==> src/rtl/sync_fifo_flagged.sv <==
// sync_fifo_flagged: single-clock FIFO with registered read data, fill count, threshold flags and sticky errors
module sync_fifo_flagged #(
  parameter int DSIZE     = 8,
  parameter int ASIZE     = 4,
  parameter int AFULL_TH  = 12,
  parameter int AEMPTY_TH = 2
) (
  input  logic             clk,
  input  logic             rst,
  input  logic             wen,
  input  logic [DSIZE-1:0] wdata,
  input  logic             ren,
  output logic [DSIZE-1:0] rdata,
  output logic             rvalid,
  output logic             wfull,
  output logic             rempty,
  output logic             walmost_full,
  output logic             ralmost_empty,
  output logic [ASIZE:0]   count,
  output logic             overflow,
  output logic             underflow,
  input  logic             clr_err
);
  localparam int DEPTH = 1 << ASIZE;
  localparam logic [ASIZE:0] AF = AFULL_TH[ASIZE:0];
  localparam logic [ASIZE:0] AE = AEMPTY_TH[ASIZE:0];
  logic [DSIZE-1:0] mem [DEPTH];
  logic [ASIZE:0] wptr, rptr;
  logic wr_ok, rd_ok;
  // Flags decode only from registered pointers, so no wen/ren-to-flag path exists
  assign count         = wptr - rptr;
  assign rempty        = wptr == rptr;
  assign wfull         = (wptr[ASIZE] != rptr[ASIZE]) && (wptr[ASIZE-1:0] == rptr[ASIZE-1:0]);
  assign walmost_full  = count >= AF;
  assign ralmost_empty = count <= AE;
  assign wr_ok         = wen && !wfull;
  assign rd_ok         = ren && !rempty;
  always_ff @(posedge clk)
    if (wr_ok) mem[wptr[ASIZE-1:0]] <= wdata;
  always_ff @(posedge clk or posedge rst)
    if (rst) begin
      wptr      <= '0;
      rptr      <= '0;
      rdata     <= '0;
      rvalid    <= 1'b0;
      overflow  <= 1'b0;
      underflow <= 1'b0;
    end else begin
      wptr      <= wptr + {{ASIZE{1'b0}}, wr_ok};
      rptr      <= rptr + {{ASIZE{1'b0}}, rd_ok};
      rvalid    <= rd_ok;
      rdata     <= rd_ok ? mem[rptr[ASIZE-1:0]] : rdata;
      overflow  <= (overflow && !clr_err) || (wen && wfull);
      underflow <= (underflow && !clr_err) || (ren && rempty);
    end
endmodule

==> config.mk <==
export PLATFORM = ihp-sg13g2
export DESIGN_NAME = sync_fifo_flagged
export DESIGN_NICKNAME = d
export VERILOG_FILES = /design/src/rtl/sync_fifo_flagged.sv
export SDC_FILE = /design/constraint.sdc
export NUM_CORES = 1
export LEC_CHECK = 0
export BUFFER_PORTS_ARGS = -buffer_cell sg13g2_buf_2
export CORE_AREA = 35 35 183 186
export CTS_CLUSTER_DIAMETER = 80
export DETAILED_ROUTE_END_ITERATION = 7
export DIE_AREA = 0 0 218 221
export HOLD_SLACK_MARGIN = 0.02
export PLACE_DENSITY = 0.81
export SYNTH_ARGS = -nofsm -noshare
export SYNTH_HDL_FRONTEND = slang
export SYNTH_SLANG_ARGS = --single-unit
==> constraint.sdc <==
create_clock -name clk -period 3.14 [get_ports clk]
set_clock_uncertainty 0.2 [all_clocks]
set_input_delay 0.157 -clock clk [delete_from_list [all_inputs] [get_ports clk]]
set_output_delay 0.157 -clock clk [all_outputs]
set_load 0.01 [all_outputs]
* Yosys cells after proc, flatten, opt, wreduce, memory -nomap -nowiden *
Memory sizes are Yosys's and may differ from the RTL's. A register that Yosys moved wholly into a read port is not among the register bits.
Cells that the tools add are included.

operators by class
  add/sub/neg operators = 3
  magnitude comparators = 2
  equality and inequality tests = 3
  reductions and logical operators = 12
  muxes and demuxes = 2

operators by type and width
  operator                                                        number
  adder 5 x 1 -> 5 bit                                            2
  logical AND 1 bit                                               7
  == test 5 bit                                                   1
  >= comparator 5 x 4 -> 1 bit, second input constant             1
  less-or-equal comparator 5 x 2 -> 1 bit, second input constant  1
  subtractor 5 bit                                                1
  == test 4 bit                                                   1
  zero test 1 bit                                                 3
  logical OR 1 bit                                                2
  two-way mux 1 bit                                               2
  inequality test 1 bit                                           1

word-level totals
  bits in writable memories = 128
  word-level logic and storage cells = 28
  output and inout bits = 20
  memories = 1
  bits in registers = 13

memories
  name  words  width  rd ports  clocked after Yosys merged registers in  write ports  RTL line  text
  mem   16     8      1         1                                        1            27        logic [DSIZE-1:0] mem [DEPTH];

* Depth between registers and ports, before layout *
Gate-level depths: netlist of run 1.

  depth in word-level cells = 6
  mapped depth = 8
  gate-level depth less buffers = 6

* Worst setup path before layout of run 1 *
OpenSTA, ideal clock, no wires.

  path kind = flip-flop to flip-flop
  start = register rptr[2]
  end = memory mem[0][3]
  cell stages (with the launch flop) = 9
  slack = 1651 ps
  data arrival time = 1167 ps
  data required time = 2818 ps
  cell sequence = dfrbpq_1 -> buf_8 -> xnor2_1 -> and4_2 -> a21oi_2 -> buf_8 -> nand3_1 -> buf_8 -> mux2_1

between the ends
  longest elaborated chain between the ends = 6

RTL lines
  item                                     RTL line  text
  start: declaration                       28        logic [ASIZE:0] wptr, rptr;
  start signal: assignment                 50        rptr <= rptr + {{ASIZE{1'b0}}, rd_ok};
  == test 4 bit                            33        assign wfull = (wptr[ASIZE] != rptr[ASIZE]) && (wptr[ASIZE-1:0] == rptr[ASIZE-1:0]);
  logical AND 1 bit                        33
  zero test 1 bit                          36        assign wr_ok = wen && !wfull;
  logical AND 1 bit                        36
  two-way mux 1 bit                        39        if (wr_ok) mem[wptr[ASIZE-1:0]] <= wdata;
  two-way mux 1 bit (not written as such)  39
  end: declaration                         27

No other way between the ends.

* Final worst setup path of run 1 *
  start = register rptr[2]
  end = memory mem[7][3]

The elaborated chain is that of the path after synthesis.

==> reports/summary.txt, run 1 <==
Layout area overhead: 21.3%
mux contribution to synthesized area: 27.4%
H-Tree Depth: 5
LEAKAGE: 518 nW
Initial DRC Count: 238
top post-synthesis cells by count: 149 x dfrbpq_1, 128 x mux2_1, 33 x buf_1
Peak VDD IR: 0.00497 V
DP Area: 13900 um2
WL final: 22600 um
Die Wd: 218 um
first-pass GRT wire length: 35000 um
FF+latch count, synth: 149
gr usage total: 6.27%
Cell Area, Synth: 12900 um2
switching part of the total power: 23.2%
post-synth top area cell: dfrbpq_1
Simple-Gate Fraction of Synth Area: 4.36%
outcome: finished with violations
Hold Vio Cnt, Final: 0
Netlist cell types: 27
GP Congestion: 0.502
vias per inst: 6.18
sequential share of power: 48.0%
critical path peak fanout: 8
crit end category: flop
largest family of logic cells by synthesized area: multiplexers
Tapcells: 0
XOR/XNOR Fraction of Synth Area: 2.25%
Tmin final: 2.21 ns
Fin Setup TNS: 0 ns
final net count: 738
vias in the first global route: 4916
cell area after layout: 15700 um2
placed cells: 661
failing checks: max-fanout violations
worst path required time: 3.18 ns
max layer used: Metal4
max-fanout violation count: 1
Initial Util: 59.3%
fraction of the yosys area taken by sequential cells: 56.5%
worst-case clock buffer depth: 3
Worst-Margin Slew: 0.703 ns
die footprint: 48200 um2
I/O Buffers: 32
post-synth top area share: 56.5%
Metal3 Routed Length: 9690 um
CP peak stage delay: 0.61 ns
Via Count: 4535
CTS Root Cell: buf_8
HPWL after detailed placement: 16100 um
sw power: 0.00203 W
remaining antenna violation count: 0
worst slack at placement: 0.978 ns
drt drc: 0
largest net degree at the start of global routing: 17
post-cts resize count: 0
number of antenna violations at the first check in global routing: 0
Buf/Inv on CP: 1
startpoint class of the critical path: flop
DRT Pass-1 Iters: 4
Setup CP Type: reg -> reg
slowest cell on the critical path: nand4_1
Internal: 0.00672 W
Slew HR: 71.9%
DR WL Metal4: 809 um
dominant synthesized flop cell: dfrbpq_1
Post-Layout Cell Count: 734
final worst setup slack: 0.926 ns
final setup fails: 0
Pwr Density: 559 nW/um2
# rows: 39
share of cells above drive strength 1: 11.3%
max cap viols: 0
Synth Instances: 511
yosys warns: 1
CTS Buf Count: 49
Worst-Skew Late Latency: 0.37 ns
Area contributors post-synth: dfrbpq_1 57%, mux2_1 18%, mux4_1 9.4%
Core Area: 21800 um2
RSZ-0062 raised after global routing: false
clock share of power: 24.9%
crit path DAT: 2.25 ns
critical path cell sequence: xnor2_1 -> and4_2 -> a21oi_2 -> buf_1 -> nand4_1 -> mux2_1
ANT cells: 0
Top-Level Pins: 33
combinational share of power: 27.1%
worst hold path class: reg -> reg
Max Slew Vio Count: 0
clk slew on worst S/H paths: 0.03 ns
Fmax: 452 MHz
family with the most delay on the worst path: simple AND/OR/NAND/NOR gates
post-route clock period utilization: 70.5%
post-synthesis compound-gate area fraction: 4.49%
CTS tree: done
CTS Sinks: 149
most common cell in the synthesized netlist: dfrbpq_1
final total power: 0.00876 W
wl on Metal2: 12100 um
syn avg cell area: 25.3 um2
grt ovf: 0
number of fill cells: 839
wire per inst: 30.8 um
Die Span Y: 221 um
-- logic make-up after synthesis --
kind of cell	Yosys count
simple gates	61
mux	160
flops	149
other cells	1
compound gates	54
buf+inv	66
xor+xnor	20
-- metal layers --
| layer | vias to the layer above | track usage, % |
|---|---|---|
| Metal1 | 2316 | - |
| Metal2 | 2132 | 15.7 |
| Metal3 | 87 | 9.78 |
| Metal4 | 0 | 0.279 |
| Metal5 | - | 0 |
-- metrics by stage --
stage	hold slack (ns)	util, %
after floorplan	0.0678	-
after global placement	0.0981	63.7
after detailed placement	0.102	63.7
after CTS	0.110	71.9
after global routing	0.119	71.9
final	0.108	71.9
-- flip-flops by register name, indices dropped and copies added, names as in the netlist --
name       flops
mem          128
rdata          8
rptr           5
wptr           5
overflow       1
rvalid         1
underflow      1
-- placed cells by master, fill, tap and decap left out, types with 9 or more instances in the layout --
cell type,Yosys,final
inv_1,9,20
mux2_1,128,128
buf_16,0,16
mux4_1,32,32
dfrbpq_1,149,149
xnor2_1,15,15
nor2b_1,11,11
buf_2,14,32
buf_8,8,33
nor2_1,9,9
buf_1,33,48
a22oi_1,18,18
a21o_1,10,10
tiehi,1,128
dlygate4sd3_1,0,13
a21oi_1,16,16
-- path summary, 6_finish.rpt --
| path | from | endpoint | slack (ns) | depth (start not counted) |
|---|---|---|---|---|
| max | rptr[2] | mem[7][3] | 0.93 | 6 |
| min | rdata[0] | rdata[0] | 0.11 | 1 |
| max reg2reg | rptr[2] | mem[7][3] | 0.93 | 6 |
| min reg2reg | rdata[0] | rdata[0] | 0.11 | 1 |
| max in group asynchronous | rst | rdata[4] | 1.96 | 5 |
| min in group asynchronous | rst | rptr[0] | 0.32 | 3 |
-- repair_timing --
item | in CTS | in global routing
endpoints found under the hold margin | 118 | 0
setup buffers | 0 | 0
hold buffers | 13 | 0
-- power by group through the flow --
stage	combinational (W)	sequential, W	clock, W
floorplan	0.00188	0.00407	0
global placement	0.00228	0.00419	0
detailed placement	0.00233	0.00423	0
CTS	0.00237	0.00421	0.00218
global route	0.00256	0.00427	0.00228
finish	0.00237	0.00420	0.00218
-- worst reg2reg max path, stage delays in order, from the launching register on --
cell      delay, ns
dfrbpq_1       0.25
xnor2_1        0.22
and4_2         0.19
a21oi_2        0.16
buf_1          0.18
nand4_1        0.61
mux2_1         0.26
-- final cells by class --
class                           instances  area [um2]  area share (%)
Clock buffer                           49        1500            9.60
Clock inverter                         11        59.9           0.382
Inverter                                9        49.0           0.313
Multi-Input combinational cell        295        4980            31.8
Sequential cell                       149        7300            46.6
Tie cell                              128         929            5.93
Timing Repair Buffer                   93         851            5.43
Power figures use the tool's default switching activity.
==> run 2: changes to the inputs <==
- ABC_AREA: unset -> 1
- CORE_AREA: 35 35 183 186 -> 35 35 192 195
- DIE_AREA: 0 0 218 221 -> 0 0 227 230
- PLACE_DENSITY: 0.81 -> 0.77
- clock period: 3.14 -> 1.8 ns (I/O delays scaled with it)
==> run 2 against run 1 <==
The run ends with max-fanout violations, negative setup slack unresolved. Non-clock buffer count grew 64. Combinational power grew 91%. Synthesized cell count grew 65%. Setup slack lost 0.94 ns. Critical endpoint is now ralmost_empty. Highest routed layer is now Metal5. Global-route usage grew 0.74 points. Routed wire length grew 23%. Synthesized area grew 2.9%. Clock-buffer cell count is the same. First-iteration DRC count grew 53%.
==> reports/summary.txt, run 2 <==
Worst-Margin Slew: 0.271 ns
critical path cell sequence: buf_8 -> xor2_1 -> nor2_2 -> a21oi_2 -> nand2_2 -> nand2_1 -> xnor2_1 -> nor2_1 -> nor2b_2 -> buf_8
outcome: finished with violations
Final Core Density: 68.3%
remaining antenna violation count: 0
slowest cell on the critical path: dfrbpq_2
vias per inst: 5.76
post-synth top area share: 55.0%
hold_sp: mem[15][6]
HPWL after detailed placement: 19900 um
Initial DRC Count: 364
cell area after layout: 16600 um2
Die Span Y: 230 um
Initial Util: 54.6%
GP Congestion: 0.538
WL final: 27800 um
flop2flop setup slack: 0.10 ns
DRT Pass-1 Iters: 5
sw power: 0.00442 W
Synth Instances: 842
crit path DAT: 1.52 ns
Setup CP Type: reg -> out
worst hold path class: reg -> reg
critical path peak fanout: 4
Max Slew Vio Count: 0
Top-Level Pins: 33
Tapcells: 0
Die Wd: 227 um
failing checks: max-fanout violations, negative setup slack
Core Area: 24300 um2
drt drc: 0
Peak VDD IR: 0.0151 V
switching part of the total power: 28.6%
Reg-to-Reg End: mem[12][3]
Worst Hold End: mem[15][6]
Metal3 Routed Length: 12300 um
Netlist cell types: 23
post-route clock period utilization: 101%
most common cell in the synthesized netlist: o21ai_1
Pwr Density: 930 nW/um2
Area contributors post-synth: dfrbpq_1 55%, o21ai_1 11%, nand2_1 8.1%
final net count: 1128
grt ovf: 0
commonest non-fill, non-tap cells in the layout: 162 x o21ai_1, 146 x nand2_1, 146 x dfrbpq_1
yosys warns: 1
crit end category: output port
Internal: 0.0110 W
final worst setup slack: -0.0130 ns
worst path required time: 1.51 ns
Fmax: 552 MHz
Largest register FFs: 128
startpoint class of the critical path: flop
max cap viols: 0
syn avg cell area: 15.8 um2
worst-case clock buffer depth: 3
DR WL Metal4: 1350 um
H-Tree Depth: 5
I/O Buffers: 32
LEAKAGE: 600 nW
fraction of the yosys area taken by sequential cells: 55.0%
dominant synthesized flop cell: dfrbpq_1
CTS Buf Count: 49
vias in the first global route: 6373
# rows: 41
clk slew on worst S/H paths: 0.03 ns
CTS tree: done
Hold Vio Cnt, Final: 0
Tmin final: 1.81 ns
share of cells above drive strength 1: 11.3%
Slew HR: 89.2%
largest net degree at the start of global routing: 17
CTS Sinks: 149
ANT cells: 0
sequential share of power: 46.0%
number of fill cells: 1146
cell mode on critical path: buf_8
FF+latch count, synth: 149
max-fanout violation count: 1
most common cell after layout, fill and taps aside: o21ai_1
first-pass GRT wire length: 42300 um
combinational share of power: 29.2%
Via Count: 6470
number of antenna violations at the first check in global routing: 0
wire per inst: 24.7 um
CP peak stage delay: 0.21 ns
cells on worst reg2reg path: 11
clock share of power: 24.8%
wl on Metal2: 14100 um
worst hold stages: 2
Layout area overhead: 25.2%
DP Area: 14600 um2
top post-synthesis cells by count: 162 x o21ai_1, 149 x dfrbpq_1, 149 x nand2_1
final setup fails: 1
Worst-Skew Late Latency: 0.38 ns
Cell Area, Synth: 13300 um2
die footprint: 52200 um2
gr usage total: 7.00%
r2r startpoint: wptr[0]
CTS Root Cell: buf_8
post-synth top area cell: dfrbpq_1
[run 2: cell types whose count changed after synthesis, moves of 18 or more]
cell      before  now
a21oi_1       16   41
a22oi_1       18    0
inv_1          9   58
mux2_1       128    0
mux4_1        32    0
nand2_1        8  149
nand2b_1       6   64
nand3_1        7   94
o21ai_1        6  162
[run 2: critical path: cells and delay by family, from the launching register on]
kind	cells	cell delay, ns
and+or+nand+nor	5	0.44
AOI/OAI and AO/OA	1	0.10
DFF	1	0.21
xor gates and xnor gates	2	0.23
buffers and inverters	2	0.19
[run 2: worst max path at each step]
stage	start	endpoint	cells past startpoint
after floorplan	wptr[3]	wptr[4]	10
after global placement	rptr[0]	rdata[3]	8
after detailed placement	rptr[0]	rdata[0]	8
after CTS	rptr[1]	ralmost_empty	10
after global routing	rptr[1]	ralmost_empty	10
final	rptr[1]	ralmost_empty	10
[run 2: timing repair]
| action | 4_1_cts | 5_1_grt |
|---|---|---|
| hold buffers | 13 | 0 |
| pin swaps | 0 | 6 |
| gates cloned | 0 | 0 |
| gates resized for setup | 11 | 8 |
| hold endpoints to repair | 104 | 0 |
| setup endpoints to repair | 4 | 83 |
| setup buffers | 0 | 11 |
[run 2: final cells by class]
class	instances	area (um2)	area share (%)
tie cells	128	929	5.59
inverters	59	334	2.01
clock buffers	49	1500	9.05
multi-input cells	571	5030	30.2
clock inverters	11	59.9	0.360
repair buffers	157	1470	8.83
flip-flops and latches	149	7300	43.9
[run 2: routing by layer]
metal / up-vias / track usage, % / part of all wire, %
Metal5: - / 0 / 0.022
Metal4: 4 / 0.284 / 4.9
Metal3: 224 / 11.4 / 44
Metal2: 2929 / 17.0 / 51
Metal1: 3313 / - / -
[run 2: logic make-up after synthesis]
group / Yosys count / synth area share (%)
DFF: 149 / 55.0
and+or+nand+nor: 352 / 22.0
xor gates and xnor gates: 16 / 1.75
AOI/OAI and AO/OA: 203 / 13.9
buffers and inverters: 121 / 7.36
other: 1 / 0.0546
[run 2: stage by stage]
| stage | cells | TNS (ns) | hold slack, ns | worst slack (ns) | total power [W] |
|---|---|---|---|---|---|
| floorplan | 969 | 0 | 0.0000371 | 0.301 | 0.00993 |
| global placement | 1040 | 0 | 0.0752 | 0.160 | 0.0111 |
| detailed placement | 1040 | 0 | 0.0780 | 0.103 | 0.0113 |
| CTS | 1113 | 0 | 0.0780 | 0.0144 | 0.0152 |
| global route | 1124 | -0.0847 | 0.0767 | -0.0807 | 0.0162 |
| finish | 1124 | -0.0130 | 0.0845 | -0.0130 | 0.0155 |
[run 2: power by group through the flow]
stage	sequential [W]	combinational [W]	clock, W
3_5_place_dp	0.00711	0.00415	0
5_1_grt	0.00722	0.00499	0.00400
4_1_cts	0.00710	0.00428	0.00384
6_report	0.00711	0.00452	0.00383
2_1_floorplan	0.00693	0.00301	0
3_3_place_gp	0.00708	0.00403	0
==> run 3: changes to the inputs <==
- RECOVER_POWER: unset -> 25
==> run 3 against run 2 <==
The flow still finishes with violations (max-fanout violations, negative setup slack). Routed wire length about the same. Combinational power down 0.9%. Sequential power about the same. Utilization down 0.13 points. Clock power about the same. Power down 0.34%. Critical path depth unchanged. Flip-flop and latch count unchanged. Via count about the same. Cell count unchanged. Setup slack better by 0.0062 ns. Highest routed layer is now Metal4.
==> reports/summary.txt, run 3 (synthesis results as in run 2) <==
outcome: finished with violations
failing checks: max-fanout violations, negative setup slack
Worst-Skew Late Latency: 0.38 ns
Top-Level Pins: 33
Final Core Density: 68.2%
post-route clock period utilization: 100%
Layout area overhead: 24.9%
Hold Vio Cnt, Final: 0
Max Slew Vio Count: 0
vias in the first global route: 6373
clock share of power: 24.8%
sequential share of power: 46.1%
sw power: 0.00440 W
number of fill cells: 1152
crit end category: output port
final worst setup slack: -0.00682 ns
GP Congestion: 0.538
commonest non-fill, non-tap cells in the layout: 162 x o21ai_1, 147 x nand2_1, 146 x dfrbpq_1
max-fanout violation count: 1
Tapcells: 0
final net count: 1128
Die Span Y: 230 um
ANT cells: 0
Fmax: 553 MHz
CTS Root Cell: buf_8
startpoint class of the critical path: flop
drt drc: 0
largest net degree at the start of global routing: 17
wire per inst: 24.7 um
Initial DRC Count: 348
CTS Sinks: 149
worst-case clock buffer depth: 3
DP Area: 14600 um2
Setup CP Type: reg -> out
critical path peak fanout: 4
LEAKAGE: 599 nW
crit path DAT: 1.52 ns
DRT Pass-1 Iters: 4
H-Tree Depth: 5
HPWL after detailed placement: 19900 um
vias per inst: 5.75
worst hold path class: reg -> reg
remaining antenna violation count: 0
Die Wd: 227 um
cells on worst reg2reg path: 11
clk slew on worst S/H paths: 0.03 ns
die footprint: 52200 um2
Internal: 0.0110 W
Slew HR: 89.4%
final total power: 0.0154 W
Worst-Margin Slew: 0.266 ns
Pwr Density: 929 nW/um2
share of cells above drive strength 1: 9.96%
cell area after layout: 16600 um2
CTS Buf Count: 49
number of antenna violations at the first check in global routing: 0
CTS tree: done
max cap viols: 0
Core Area: 24300 um2
I/O Buffers: 32
grt ovf: 0
first-pass GRT wire length: 42300 um
# rows: 41
gr usage total: 7.00%
worst hold stages: 2
most common cell after layout, fill and taps aside: o21ai_1
worst path required time: 1.51 ns
Peak VDD IR: 0.0151 V
Initial Util: 54.6%
Largest register FFs: 128
Tmin final: 1.81 ns
Via Count: 6466
combinational share of power: 29.1%
final setup fails: 1
placed cells: 1040
WL final: 27800 um
Post-Layout Cell Count: 1124
switching part of the total power: 28.6%
## run 3: changes by cell type in the layout (fill, tap and decap cells not counted)
cell     previous run  this run
buf_1              95       108
buf_2              35        22
nand2_1           146       147
nand2_2            15        14
nor2_1             15        16
nor2_2              6         5
## run 3: critical path, stage by stage, from the launching register on
cell and delay (ns):
dfrbpq_2 0.21, buf_8 0.08, xor2_1 0.11, nor2_2 0.05, a21oi_2 0.10, nand2_2 0.07, nand2_1 0.05, xnor2_1 0.12
nor2_1 0.11, nor2b_2 0.16, buf_8 0.10
## run 3: per-layer routing
layer / global-route usage (%) / wire length (um) / vias to the layer above / share of wire, %
Metal1: - / - / 3311 / -
Metal2: 17.0 / 14200 / 2925 / 51
Metal3: 11.4 / 12300 / 230 / 44
Metal4: 0.284 / 1340 / 0 / 4.8
Metal5: 0 / 0 / - / 0
## run 3: power by group through the flow
stage,Clock [W],Sequential [W],Combinational (W)
finish,0.00382,0.00711,0.00448
global route,0.00400,0.00722,0.00495
CTS,0.00384,0.00710,0.00428
detailed placement,0,0.00711,0.00415
global placement,0,0.00708,0.00403
floorplan,0,0.00693,0.00301
## run 3: worst paths after layout
| path | start | to | slack [ns] |
|---|---|---|---|
| hold reg to reg | mem[13][3] | mem[13][3] | 0.09 |
| setup reg to reg | wptr[0] | mem[7][5] | 0.06 |
| setup / recovery | rptr[1] | ralmost_empty | -0.007 |
| hold / removal | mem[13][3] | mem[13][3] | 0.09 |
| max in group asynchronous | rst | rdata[5] | 0.84 |
| min in group asynchronous | rst | wptr[1] | 0.22 |
## run 3: area by class of cell
type / instances / area [um2] / share of cell area, %
Tie cell: 128 / 929 / 5.60
Timing Repair Buffer: 157 / 1440 / 8.70
Sequential cell: 149 / 7300 / 44.0
Multi-Input combinational cell: 571 / 5020 / 30.2
Inverter: 59 / 334 / 2.01
Clock inverter: 11 / 59.9 / 0.361
Clock buffer: 49 / 1500 / 9.06
## run 3: metrics by stage
stage / worst slack, ns / hold WS (ns) / TNS (ns)
floorplan: 0.301 / 0.0000371 / 0
global placement: 0.160 / 0.0752 / 0
detailed placement: 0.103 / 0.0780 / 0
CTS: 0.0144 / 0.0780 / 0
global route: -0.0807 / 0.0767 / -0.0809
finish: -0.00682 / 0.0852 / -0.00682
## run 3: timing repair
action / CTS / global route
hold buffers: 13 / 0
resized for setup: 11 / 8
pin swaps: 0 / 6
hold endpoints to repair: 104 / 0
setup endpoints to repair: 4 / 83
setup buffers: 0 / 11
